==> config.mk <==
export PLATFORM = ihp-sg13g2
export DESIGN_NAME = rr_alu_arbiter_flat
export DESIGN_NICKNAME = d
export VERILOG_FILES = /design/src/rtl/rr_alu_arbiter_if.sv /design/src/rtl/rr_alu_arbiter.sv /design/src/flat_wrapper.sv
export SDC_FILE = /design/constraint.sdc
export NUM_CORES = 1
export LEC_CHECK = 0
export BUFFER_PORTS_ARGS = -buffer_cell sg13g2_buf_2
export CAP_MARGIN = 20
export CORE_MARGIN = 20
export CORE_UTILIZATION = 58
export DETAILED_ROUTE_END_ITERATION = 10
export MAX_ROUTING_LAYER = Metal4
export PLACE_DENSITY = 0.92
export SYNTH_ARGS = -nofsm -noshare
export SYNTH_HDL_FRONTEND = slang
export SYNTH_SLANG_ARGS = --single-unit
==> constraint.sdc <==
create_clock -name clk -period 1.35 [get_ports clk]
set_input_delay 0 -clock clk [delete_from_list [all_inputs] [get_ports clk]]
set_output_delay 0 -clock clk [all_outputs]
set_load 0.03 [all_outputs]
==> src/rtl/rr_alu_arbiter_if.sv <==
// Bundle between the requesting pipeline units and the round-robin arbiter
// that owns the shared 4:1 result mux select.
// Handshake: a requester holds req[i] high for as long as it wants the path.
// grant[i] (registered) tells it that it owns the path. The owner pulses done
// for the cycle its transaction completes. done is ignored while busy is low.
interface rr_alu_arbiter_if;
  logic [3:0] req;
  logic       done;
  logic [3:0] grant;
  logic [1:0] control;
  logic       busy;
  logic       timeout;
  logic       dbgState;   // 0 = IDLE, 1 = GRANT

  // Requester side.
  modport master (
    output req, done,
    input  grant, control, busy, timeout, dbgState
  );

  // Arbiter side.
  modport slave (
    input  req, done,
    output grant, control, busy, timeout, dbgState
  );
endinterface

==> src/rtl/rr_alu_arbiter.sv <==
// Round-robin arbiter for one shared 4-input result path. It issues a
// registered one-hot grant, holds it until done, until the owner drops its
// request, or until the hold limit forces a release. On release, the search
// for the next owner starts just after the previous owner.
module rr_alu_arbiter #(
  parameter int MAX_HOLD = 8,
  parameter int CNT_W    = 8
) (
  input  logic           clk,
  input  logic           rst,
  rr_alu_arbiter_if.slave bus
);

  typedef enum logic {IDLE = 1'b0, GRANT = 1'b1} state_t;

  localparam logic [CNT_W-1:0] HOLD_LAST = CNT_W'(MAX_HOLD - 1);

  state_t           stateQ, stateD;
  logic [1:0]       ptrQ, ptrD;
  logic [CNT_W-1:0] cntQ, cntD;
  logic [3:0]       grantQ, grantD;
  logic [1:0]       controlQ, controlD;
  logic             busyQ, busyD;
  logic             timeoutQ, timeoutD;

  // Returns {found, index} of the first requester at or after base, wrapping.
  function automatic logic [2:0] pickWinner(input logic [3:0] reqVec,
                                            input logic [1:0] base);
    logic [2:0] result;
    logic [1:0] idx;
    result = 3'b000;
    for (int k = 3; k >= 0; k--) begin
      idx = base + 2'(k);
      if (reqVec[idx]) result = {1'b1, idx};
    end
    return result;
  endfunction

  logic [1:0] curIdx;
  logic       relDone, relDrop, relHold, release_;
  logic [1:0] nextPtr;
  logic [2:0] idleWin, relWin;

  // Release causes for the current owner; control always holds its index.
  always_comb begin
    curIdx   = controlQ;
    relDone  = bus.done;
    relDrop  = ~bus.req[curIdx];
    relHold  = (cntQ == HOLD_LAST);
    release_ = relDone | relDrop | relHold;
    nextPtr  = curIdx + 2'd1;
    idleWin  = pickWinner(bus.req, ptrQ);
    relWin   = pickWinner(bus.req, nextPtr);
  end

  // Next-state and registered-output logic.
  always_comb begin
    stateD   = stateQ;
    ptrD     = ptrQ;
    cntD     = cntQ;
    grantD   = grantQ;
    controlD = controlQ;
    busyD    = busyQ;
    timeoutD = 1'b0;
    unique case (stateQ)
      IDLE: begin
        if (idleWin[2]) begin
          stateD   = GRANT;
          grantD   = 4'b0001 << idleWin[1:0];
          controlD = idleWin[1:0];
          busyD    = 1'b1;
          cntD     = '0;
        end
      end
      GRANT: begin
        if (release_) begin
          ptrD     = nextPtr;
          // A forced release is flagged only when nothing else ended the grant.
          timeoutD = relHold & ~relDone & ~relDrop;
          if (relWin[2]) begin
            grantD   = 4'b0001 << relWin[1:0];
            controlD = relWin[1:0];
            cntD     = '0;
          end else begin
            stateD = IDLE;
            grantD = 4'b0000;
            busyD  = 1'b0;
            cntD   = '0;
          end
        end else begin
          cntD = cntQ + 1'b1;
        end
      end
      default: stateD = IDLE;
    endcase
  end

  // State and output registers with synchronous reset.
  always_ff @(posedge clk) begin
    if (rst) begin
      stateQ   <= IDLE;
      ptrQ     <= 2'd0;
      cntQ     <= '0;
      grantQ   <= 4'b0000;
      controlQ <= 2'd0;
      busyQ    <= 1'b0;
      timeoutQ <= 1'b0;
    end else begin
      stateQ   <= stateD;
      ptrQ     <= ptrD;
      cntQ     <= cntD;
      grantQ   <= grantD;
      controlQ <= controlD;
      busyQ    <= busyD;
      timeoutQ <= timeoutD;
    end
  end

  assign bus.grant    = grantQ;
  assign bus.control  = controlQ;
  assign bus.busy     = busyQ;
  assign bus.timeout  = timeoutQ;
  assign bus.dbgState = stateQ;

endmodule

==> src/flat_wrapper.sv <==
// flat-port wrapper written by rule: the top's interface ports become plain ports
module rr_alu_arbiter_flat 
#(
  parameter int MAX_HOLD = 8,
  parameter int CNT_W    = 8
)
  (clk, rst, bus_req, bus_done, bus_grant, bus_control, bus_busy, bus_timeout, bus_dbgState);
  rr_alu_arbiter_if bus_i ();
  input  logic clk;
  input  logic rst;
  input wire logic [$bits(bus_i.req)-1:0] bus_req;
  input wire logic [$bits(bus_i.done)-1:0] bus_done;
  output wire logic [$bits(bus_i.grant)-1:0] bus_grant;
  output wire logic [$bits(bus_i.control)-1:0] bus_control;
  output wire logic [$bits(bus_i.busy)-1:0] bus_busy;
  output wire logic [$bits(bus_i.timeout)-1:0] bus_timeout;
  output wire logic [$bits(bus_i.dbgState)-1:0] bus_dbgState;
  assign bus_i.req = bus_req;
  assign bus_i.done = bus_done;
  assign bus_grant = bus_i.grant;
  assign bus_control = bus_i.control;
  assign bus_busy = bus_i.busy;
  assign bus_timeout = bus_i.timeout;
  assign bus_dbgState = bus_i.dbgState;
  rr_alu_arbiter #(.MAX_HOLD(MAX_HOLD), .CNT_W(CNT_W)) u_core (.clk(clk), .rst(rst), .bus(bus_i));
endmodule
After elaboration in Yosys (flattened, before gate mapping) --
Cells that the tools add are included.
Cells by class: reduce and logical (&&, ||, !) cells 5, eq/ne operators 5, shift operators 2, $add $sub $neg 8, bitwise gates (word level) 8, $lt $le $gt $ge 9, $mul 0, divide/modulo/power cells 0, mux-type cells 45
Operator list (number):
- 2-bit by 3-bit less-than comparator with 1-bit output (second input constant) | 9
- 3-bit 2-to-1 mux | 8
- 1-bit binary-select mux with 2-bit select | 9
- 8-bit 2-to-1 mux | 2
- 8-bit case mux with 2 select lines | 1
- 1-bit 2-to-1 mux | 15
- 4-bit 2-to-1 mux | 3
- 2-bit adder (second input constant) | 4
- 8-bit by 1-bit adder with 8-bit output (second input constant) | 1
- 8-bit by 3-bit equality test with 1-bit output (second input constant) | 1
- 4-bit case mux with 2 select lines | 1
- 1-bit by 2-bit left shift with 4-bit output (first input constant) | 2
- 2-bit by 1-bit adder with 2-bit output (second input constant) | 3
- 2-bit 2-to-1 mux | 3
- 2-bit != test (second input constant) | 3
- 3-bit AND reduction | 2
- 1-bit NOT | 4
- 1-bit case mux with 2 select lines | 2
- 2-bit case mux with 2 select lines | 1
- 2-bit AND reduction | 2
- 3-bit OR reduction | 1
- 1-bit bitwise AND | 2
- 2-bit by 1-bit != test with 1-bit output (second input constant) | 1
- 1-bit OR | 2
Word-level totals: bits in writable memories 0, ROM bits 0, bits in registers 19, input bits 7, latch bits 0, memories 0

Logic depth before layout (Yosys ltp) --
Gate-level depths: netlist of run 1.
word-level depth 12, depth in mapped cells 6

Worst setup path after synthesis of run 1 --
Ideal clock, no wire load.
path type reg-to-reg, start point reg u_core.controlQ[0] (netlist: u_core.bus.control[0]), end point reg u_core.grantQ[0] (netlist: u_core.bus.grant[0]), setup slack 0.101 ns, required time 1.211 ns, buffers on the path 0, stages on the path, launching flop included 6, arrival time 1.110 ns, path through dfrbpq_1 mux2_2 a22oi_1 nor3_2 or2_2 a221oi_1
Between the ends: cells in the longest elaborated chain, start to end 12
Ends and longest elaborated chain:
- start: declaration | line rr_alu_arbiter.sv:22 | logic [1:0] controlQ, controlD;
- start signal: assignment | line rr_alu_arbiter.sv:113 | controlQ <= controlD;
- 2-bit by 1-bit adder with 2-bit output | line rr_alu_arbiter.sv:51 | nextPtr = curIdx + 2'd1;
- 2-bit adder | line rr_alu_arbiter.sv:33 | idx = base + 2'(k);
- 1-bit binary-select mux with 2-bit select | line rr_alu_arbiter.sv:34 | if (reqVec[idx]) result = {1'b1, idx};
- 1-bit 2-to-1 mux (not written as such) | line rr_alu_arbiter.sv:34
- 3-bit 2-to-1 mux (4 in a row) | line rr_alu_arbiter.sv:34
- 1-bit by 2-bit left shift with 4-bit output | line rr_alu_arbiter.sv:81 | grantD = 4'b0001 << relWin[1:0];
- 4-bit 2-to-1 mux | line rr_alu_arbiter.sv:80 | if (relWin[2]) begin
- 4-bit 2-to-1 mux | line rr_alu_arbiter.sv:76 | if (release_) begin
- 4-bit case mux with 2 select lines | line rr_alu_arbiter.sv:65 | unique case (stateQ)
- end signal: assignment | line rr_alu_arbiter.sv:112 | grantQ <= grantD;
- end: declaration | line rr_alu_arbiter.sv:21 | logic [3:0] grantQ, grantD;
Several ways; a longest one is shown, not always the timed one. The select of a mux whose other input is x is not followed. A chain may end at the register's enable or synchronous reset.

Worst setup path in the final report of run 1 --
start point reg u_core.controlQ[0] (netlist: u_core.bus.control[0]), end point reg u_core.controlQ[0] (netlist: u_core.bus.control[0])
Between the ends: cells in the longest elaborated chain, start to end 11
Ends and longest elaborated chain (line):
- 2-bit by 1-bit adder with 2-bit output | rr_alu_arbiter.sv:51
- 2-bit adder | rr_alu_arbiter.sv:33
- 1-bit binary-select mux with 2-bit select | rr_alu_arbiter.sv:34
- 1-bit 2-to-1 mux (not written as such) | rr_alu_arbiter.sv:34
- 3-bit 2-to-1 mux (4 in a row) | rr_alu_arbiter.sv:34
- 2-bit 2-to-1 mux | rr_alu_arbiter.sv:80
- 2-bit 2-to-1 mux | rr_alu_arbiter.sv:76
- 2-bit case mux with 2 select lines | rr_alu_arbiter.sv:65
Several ways; a longest one is shown, not always the timed one. The select of a mux whose other input is x is not followed.

==> reports/qor.yml, run 1 <==
hold_path:
  hp-class: "in2reg"
  min_path_cells: 4
synth:
  ys_ff_latch: 19
  yosys.area.top_type: "dfrbpq_1"
  synthSimpleGateAreaFrac_pct: 29.2
  synthMuxAreaShare_pct: 2.58
  synth_commonest_cells: "dfrbpq_1, inv_1, nor2_1"
  synth_xor_area_share_pct: 1.29
  synthTopCellsByArea: "dfrbpq_1, a221oi_1, a21oi_1"
  seq_area_frac_synth_pct: 41.4
  yosys_warnings: 1
  ys_types: 34
  syn_area_um2: 2250
  syn-instance-count: 153
  synth_compound_gate_area_share_pct: 18.8
  ys.flop_type: "dfrbpq_1"
  synth.most_common_cell: "dfrbpq_1"
  synth_comb_area_leader: "simple AND/OR/NAND/NOR gates"
  synth_top_area_share_pct: 41.4
  syn_avg_cell_area_um2: 14.7
detailed_routing:
  totalWireLength_um: 4020
  vias: 1240
  first_pass_iters: 4
  wl_metal4_um: 280
  drt_iter0_markers: 73
  final_antenna_net_count: 0
  wl_metal2_um: 2040
  viasPerCell: 6.33
  drc: 0
  wl_per_cell_um: 20.5
  dr_wl_metal3_um: 1700
sta:
  final.min_clock_period_ps: 1260
  finalHoldViolCount: 0
  finalMaxSlewViolations: 0
  setup_tns_ps: 0
  setup_violations: 0
  worstMarginPinSlew_ps: 266
  max_freq_mhz: 796
  max-slew-margin-rel_pct: 89.4
  rsz0062_at_grt: "false"
  fin_skew_ps: 15.3
  fin_crit_sh_pct: 93.0
  drv_fanout: 0
clock_network:
  root_buffer: "buf_2"
  postCtsSetupBuffers: 0
  cts.clk_slew.worst_paths_ps: 70
  cts_buffer_depth: 2
  cts_sinks: 19
  clock_latency_ps: 190
  cts_max_level: 2
  numCtsBuffers: 5
  cts_tree: "built"
worst_setup_path:
  crit_buf_inv: 1
  max_stage_delay_ps: 240
  required_ps: 1400
  crit_slowest_cell: "dfrbpq_2"
  worst-path-max-fanout: 8
  r2r_cells: 6
  start_kind: "flop"
  cp_cell_sequence: "mux2_1, a22oi_1, nor3_2, buf_1, a221oi_1, a221oi_1"
  crit_path_frequent_cell: "a221oi_1"
  critPathTopFamily: "compound AO/OA/AOI/OAI gates"
  cp.depth: 6
  critical_path_class: "reg2reg"
  critPathArrivalTime_ps: 1300
  worst_setup_path_end_kind: "flop"
die:
  die_area_um2: 10500
  pin_count: 16
  start_util_pct: 64.0
  tap_cells: 0
  dieHeight_um: 102
  fp.dieW_um: 102
  coreArea_um2: 3510
  core.rowCount: 15
finish:
  seq_area_um2: 933
  nFillCells: 163
  multi_input_area_um2: 1160
  n_antenna_cell: 0
  area_growth_pct: 14.9
  stdcell_count: 196
  nets: 204
  drive_above_1_share_pct: 15.3
  fin_util_pct: 73.5
  stdcell_area_um2: 2580
power:
  p_leak_uw: 0.0695
  seqPwrFrac_pct: 66.3
  peakVddDrop_v: 0.00460
  power_density_nw_per_um2: 479
  power_switching_uw: 267
  power.total_uw: 1240
  clock_power_share_pct: 15.4
  pwr-share-comb_pct: 18.3
  swShare_pct: 21.5
  p_int_uw: 970
global_route:
  grt_max_degree: 9
  grt_use_total_pct: 7.87
  overflow: 0
  grt_pass1_wl_um: 6670
  grt_pass1_vias: 1151
  grt_antenna_before_repair: 0
placement:
  dp_hpwl_um: 3250
  port_buffers: 15
  placedCellCount: 189
  placed_area_um2: 2510
  gp_congestion: 0.575
status:
  outcome: "complete, no violations"
run:
  cap_viol_max_count: 0
## final cells by class
cell class / count / share of cell area [%]
multi-input combinational: 113 / 45.1
clock inverter: 1 / 0.211
inverter: 14 / 2.95
timing repair buffer: 25 / 8.50
sequential: 19 / 36.1
tie: 19 / 5.34
clock buffer: 5 / 1.76
## metrics by stage
stage	hold slack (ps)	setup WS, ps
2_1_floorplan	137	101
3_3_place_gp	142	157
3_5_place_dp	149	101
4_1_cts	208	51.7
5_1_grt	236	8.91
6_report	218	93.9
## cell families after synthesis
group,Yosys count
AND/OR/NAND/NOR,70
AO/OA/AOI/OAI,38
buffers and inverters,20
flip-flops,19
multiplexers,3
XOR/XNOR,2
other,1
## placed cells by master (no fill, tap or decap), types with 2 or more instances in the layout
master / instances
a21oi_1: 13
a221oi_1: 13
a22oi_1: 4
and2_1: 3
and3_1: 2
buf_1: 8
buf_2: 21
dfrbpq_1: 18
inv_1: 15
mux2_2: 2
nand2_1: 9
nand2b_1: 8
nand3_1: 3
nand3b_1: 2
nor2_1: 14
nor2b_1: 9
nor3_1: 4
nor4_1: 3
o21ai_1: 8
or2_1: 4
tiehi: 19
## flip-flops by register name, indices dropped and copies added (netlist names)
register and flops:
u_core.bus.busy 1, u_core.bus.control 2, u_core.bus.dbgState 1, u_core.bus.grant 4
u_core.bus.timeout 1, u_core.cntQ 8, u_core.ptrQ 2
## worst paths after layout
check                                      startpoint                     to  slack [ps]
worst min register to register    u_core.bus.grant[0]    u_core.bus.grant[0]         300
worst min-delay path                         bus_done     u_core.bus.timeout         220
worst max register to register  u_core.bus.control[0]  u_core.bus.control[0]          90
worst max-delay path            u_core.bus.control[0]  u_core.bus.control[0]          90
## repair_timing
| action | CTS | global route |
|---|---|---|
| hold buffers | 1 | 0 |
| endpoints found under the setup margin | 0 | 9 |
| endpoints found under the hold margin | 3 | 0 |
| resized for setup | 0 | 2 |
## power groups by stage
stage | registers, uW | clock network (uW) | logic (uW)
2_1_floorplan | 853 | 0 | 138
3_3_place_gp | 830 | 0 | 215
3_5_place_dp | 831 | 0 | 220
4_1_cts | 819 | 197 | 223
5_1_grt | 822 | 222 | 250
6_report | 820 | 190 | 226
## routing by layer
| metal | global-route usage, % | vias up | share of wire [%] |
|---|---|---|---|
| Metal5 | - | - | 0 |
| Metal2 | 14.9 | 549 | 51 |
| Metal4 | 0.0920 | 0 | 7.0 |
| Metal3 | 8.38 | 70 | 42 |
| Metal1 | - | 621 | - |
## tightest hold or removal path, delay by kind of cell
family / cells / cell delay, ps
compound gates: 1 / 170
simple gates: 2 / 130
buf+inv: 1 / 60
Note: power is estimated with default switching activity, not from simulation.
==> run 2: changes to the inputs <==
--- a/config.mk
+++ b/config.mk
@@ -12,6 +12,7 @@
 export DETAILED_ROUTE_END_ITERATION = 10
 export MAX_ROUTING_LAYER = Metal4
 export PLACE_DENSITY = 0.92
+export REMOVE_ABC_BUFFERS = 1
 export SYNTH_ARGS = -nofsm -noshare
 export SYNTH_HDL_FRONTEND = slang
 export SYNTH_SLANG_ARGS = --single-unit
==> constraint.sdc (replaced) <==
create_clock -name clk -period 1.35 [get_ports clk]
set_input_delay 0.135 -clock clk [delete_from_list [all_inputs] [get_ports clk]]
set_output_delay 0.135 -clock clk [all_outputs]
set_load 0.03 [all_outputs]
==> run 2 against run 1 <==
- utilization grew 0.72 points
- combinational power grew 2%
- count of clock-buffer cells in the layout is the same
- wire length grew 6.3%
- sequential share of layout area shrank 0.42 points
- fmax shrank 2.1%
- critical path depth grew 1
- cell count grew 2.6%
- largest cell class unchanged
- largest power group unchanged
- highest routed layer unchanged
==> reports/qor.yml, run 2 (same netlist as run 1, synthesis figures left out) <==
finish:
  nets: 209
  drive_above_1_share_pct: 14.4
  largest_register_ffs: 8
  nFillCells: 145
  regMostFlops: "u_core.cntQ"
  seq_area_um2: 931
  final_cell_mix: "buf_2, dfrbpq_1, tiehi"
  n_antenna_cell: 0
  multi_input_area_um2: 1160
  final_common_cell: "buf_2"
  fin_util_pct: 74.3
  area_growth_pct: 16.1
global_route:
  grt_antenna_before_repair: 0
  overflow: 0
  grt_pass1_vias: 1208
  grt_max_degree: 9
  grt_pass1_wl_um: 7050
  grt_use_total_pct: 8.32
run:
  cap_viol_max_count: 0
sta:
  setup_violations: 0
  holdWs_ps: 117
  finalHoldViolCount: 0
  setup_ws_ps: 67.1
  fin_crit_sh_pct: 95.0
  finalMaxSlewViolations: 0
  fin_skew_ps: 10.6
  setup_tns_ps: 0
  drv_fanout: 0
  worstMarginPinSlew_ps: 267
  final.min_clock_period_ps: 1280
  max_freq_mhz: 779
  max-slew-margin-rel_pct: 89.4
worst_setup_path:
  critical_path_class: "reg2reg"
  start_kind: "flop"
  ff2ff_setup_slack_ps: 70
  required_ps: 1410
  worst_setup_path_end_kind: "flop"
  worst-path-max-fanout: 8
  critPathArrivalTime_ps: 1350
power:
  pwr-share-comb_pct: 18.5
  clock_power_share_pct: 15.5
  p_int_uw: 970
  seqPwrFrac_pct: 66.0
  swShare_pct: 22.0
  power.total_uw: 1240
  peakVddDrop_v: 0.00305
  power_density_nw_per_um2: 477
  p_leak_uw: 0.0733
  power_switching_uw: 273
status:
  outcome: "complete, no violations"
clock_network:
  cts_buffer_depth: 2
  root_buffer: "buf_2"
  cts_tree: "built"
  cts_max_level: 2
  clock_latency_ps: 190
  post_cts_resized: 0
  cts.clk_slew.worst_paths_ps: 60
  cts_sinks: 19
  numCtsBuffers: 5
die:
  start_util_pct: 64.0
  pin_count: 16
  die_area_um2: 10500
  core.rowCount: 15
  tap_cells: 0
  coreArea_um2: 3510
  dieHeight_um: 102
  fp.dieW_um: 102
detailed_routing:
  drt_iter0_markers: 106
  totalWireLength_um: 4280
  first_pass_iters: 4
  wl_per_cell_um: 21.3
  viasPerCell: 6.16
  final_antenna_net_count: 0
  vias: 1238
  drc: 0
placement:
  dpl_worst_slack_ps: 73.9
  port_buffers: 15
  gp_congestion: 0.579
  dp_hpwl_um: 3260
hold_path:
  hp-class: "in2reg"
[run 2: layer usage]
layer | track usage (%) | wire [um]
Metal5 | - | 0
Metal4 | 0.414 | 421
Metal3 | 8.04 | 1690
Metal2 | 16.6 | 2160
[run 2: area by class of cell]
type	instances	area share, %
Multi-Input combinational cell	113	44.7
Sequential cell	19	35.7
Timing Repair Buffer	30	9.46
Tie cell	19	5.29
Inverter	14	2.92
Clock buffer	5	1.74
Clock inverter	1	0.209
[run 2: stage by stage]
stage	std cells	instance area, um2
6_report	201	2610
5_1_grt	201	2610
4_1_cts	196	2570
3_5_place_dp	190	2520
3_3_place_gp	190	2520
2_1_floorplan	165	2310
[run 2: worst paths after layout]
path / start / endpoint / cells past startpoint
worst max register to register: u_core.bus.control[0] / u_core.cntQ[1] / 7
worst min-delay path: rst / u_core.cntQ[3] / 2
worst min register to register: u_core.bus.grant[2] / u_core.bus.grant[2] / 2
worst max-delay path: u_core.bus.control[0] / u_core.cntQ[1] / 7
[run 2: power groups by stage]
stage                     sequential (uW)  clock (uW)  combinational (uW)
after floorplan                       854           0                 125
after global placement                830           0                 217
after detailed placement              833           0                 224
after CTS                             820         198                 225
after global routing                  823         216                 258
final                                 821         192                 230
[run 2: repair_timing]
item / CTS / global route
setup buffers: 0 / 5
hold buffers: 0 / 0
setup endpoints to repair: 0 / 10
hold endpoints to repair: 0 / 0
[run 2: critical path, cell delays in order (launching register included)]
cell and delay [ps]:
dfrbpq_1 290, mux2_1 150, a22oi_1 120, nor3_2 150, buf_1 140, buf_2 130
a21oi_1 80, nor3_1 90
==> run 3: changes to the inputs <==
--- a/config.mk
+++ b/config.mk
@@ -5,13 +5,13 @@
 export SDC_FILE = /design/constraint.sdc
 export NUM_CORES = 1
 export LEC_CHECK = 0
-export BUFFER_PORTS_ARGS = -buffer_cell sg13g2_buf_2
+export BUFFER_PORTS_ARGS = -buffer_cell sg13g2_buf_1
 export CAP_MARGIN = 20
-export CORE_MARGIN = 20
-export CORE_UTILIZATION = 58
+export CORE_AREA = 22 22 85 88
 export DETAILED_ROUTE_END_ITERATION = 10
+export DIE_AREA = 0 0 107 110
 export MAX_ROUTING_LAYER = Metal4
-export PLACE_DENSITY = 0.92
+export PLACE_DENSITY = 0.91
 export REMOVE_ABC_BUFFERS = 1
 export SYNTH_ARGS = -nofsm -noshare
 export SYNTH_HDL_FRONTEND = slang
==> constraint.sdc (replaced) <==
create_clock -name clk -period 1.6 [get_ports clk]
set_input_delay 0.16 -clock clk [delete_from_list [all_inputs] [get_ports clk]]
set_output_delay 0.16 -clock clk [all_outputs]
set_load 0.03 [all_outputs]
==> run 3 against run 2 <==
- largest cell class unchanged
- die area rose by 13%
- sequential power fell by 16%
- clock power fell by 16%
==> reports/qor.yml, run 3 (same netlist as run 1, synthesis figures left out) <==
status:
  outcome: "complete, no violations"
power:
  peakVddDrop_v: 0.00192
  p_leak_uw: 0.103
  power_density_nw_per_um2: 411
  power.total_uw: 1040
global_route:
  grt_use_total_pct: 6.89
  grt_max_degree: 9
  grt_pass1_wl_um: 6520
  overflow: 0
  grt_pass1_vias: 1126
  grt_antenna_before_repair: 0
run:
  cap_viol_max_count: 0
die:
  fp.dieW_um: 107
  tap_cells: 0
  start_util_pct: 55.6
  pin_count: 16
  coreArea_um2: 4040
  dieHeight_um: 110
  core.rowCount: 17
  die_area_um2: 11800
clock_network:
  cts_buffer_depth: 2
  root_buffer: "buf_2"
  cts_max_level: 2
  post_cts_resized: 0
  ctsHoldBuffers: 0
  postCtsSetupBuffers: 0
  cts.clk_slew.worst_paths_ps: 60
  cts_sinks: 19
  cts_tree: "built"
  clock_latency_ps: 190
  numCtsBuffers: 5
sta:
  finalHoldViolCount: 0
  fin_skew_ps: 6.41
  final.min_clock_period_ps: 1470
  finalMaxSlewViolations: 0
  setup_violations: 0
  drv_fanout: 0
  setup_tns_ps: 0
  rsz0062_at_grt: "false"
  worstMarginPinSlew_ps: 280
  max_freq_mhz: 681
  fin_crit_sh_pct: 91.8
  max-slew-margin-rel_pct: 88.8
worst_setup_path:
  ff2ff_setup_slack_ps: 130
  r2r_end: "u_core.cntQ[4]"
  timing.rr.start: "u_core.bus.control[0]"
  crit_path_frequent_cell: "buf_1"
  max_stage_delay_ps: 290
  worst-path-max-fanout: 8
  start_kind: "flop"
  required_ps: 1660
  endpoint: "u_core.cntQ[4]"
  critical_path_class: "reg2reg"
  crit_slowest_cell: "dfrbpq_1"
  r2r_cells: 7
  cp_cell_sequence: "mux2_1, a22oi_1, nor3_2, buf_1, buf_1, o21ai_1, a21oi_1"
  worst_setup_path_end_kind: "flop"
  critPathArrivalTime_ps: 1530
  cp-startpoint: "u_core.bus.control[0]"
detailed_routing:
  vias: 1180
  drc: 0
  first_pass_iters: 4
  viasPerCell: 6.11
  drt_iter0_markers: 146
  totalWireLength_um: 3930
  wl_per_cell_um: 20.3
  final_antenna_net_count: 0
finish:
  n_antenna_cell: 0
  area_growth_pct: 12.2
  regMostFlops: "u_core.cntQ"
  final_cell_mix: "buf_1, dfrbpq_1, tiehi"
  final_common_cell: "buf_1"
  largest_register_ffs: 8
  drive_above_1_share_pct: 6.74
  stdcell_area_um2: 2520
  nets: 201
placement:
  port_buffers: 15
  dp_hpwl_um: 3090
  placed_area_um2: 2470
  gp_congestion: 0.553
hold_path:
  hp-class: "in2reg"
  min_from: "rst"
## run 3: changes by cell type in the layout (fill, tap and decap cells not counted)
cell   change
buf_1      +8
buf_2     -16
## run 3: where the power goes
| group | switching, uW | internal, uW |
|---|---|---|
| clock | 97.9 | 63.9 |
| combinational | 112 | 69.6 |
| sequential | 16.5 | 675 |
| total | 226 | 809 |
## run 3: final cells by class
| cell class | count | area, um2 |
|---|---|---|
| fillers | 216 | 1520 |
| multi-input cells | 113 | 1160 |
| flip-flops and latches | 19 | 931 |
| repair buffers | 22 | 160 |
| tie cells | 19 | 138 |
| inverters | 14 | 76.2 |
| clock buffers | 5 | 45.4 |
| clock inverters | 1 | 5.44 |
## run 3: through the flow
stage               setup WS [ps]  utilization [%]  instances  hold slack (ps)
finish                        131             62.4        193              172
CTS                           168             62.4        193              165
global route                 16.8             62.4        193              166
floorplan                     279                -        165              213
detailed placement            214             61.1        187              293
global placement              276             61.1        187              290
## run 3: per-layer routing
layer	global-route usage [%]	vias to the layer above	wire [um]
Metal1	-	618	-
Metal3	6.46	48	1510
Metal4	0	0	196
Metal2	14.3	514	2220
Metal5	-	-	0
## run 3: how the worst min path moves through the flow
stage | end | depth (start not counted)
finish | u_core.cntQ[0] | 2
floorplan | u_core.cntQ[0] | 1
detailed placement | u_core.bus.grant[1] | 2
global route | u_core.cntQ[0] | 2
global placement | u_core.bus.grant[2] | 2
CTS | u_core.cntQ[0] | 2
## run 3: worst max-delay path: cells and delay by family, from the launching register on
kind | cells | cell delay [ps]
mux | 1 | 160
buf+inv | 2 | 330
compound gates | 3 | 320
flops | 1 | 290
simple gates | 1 | 250
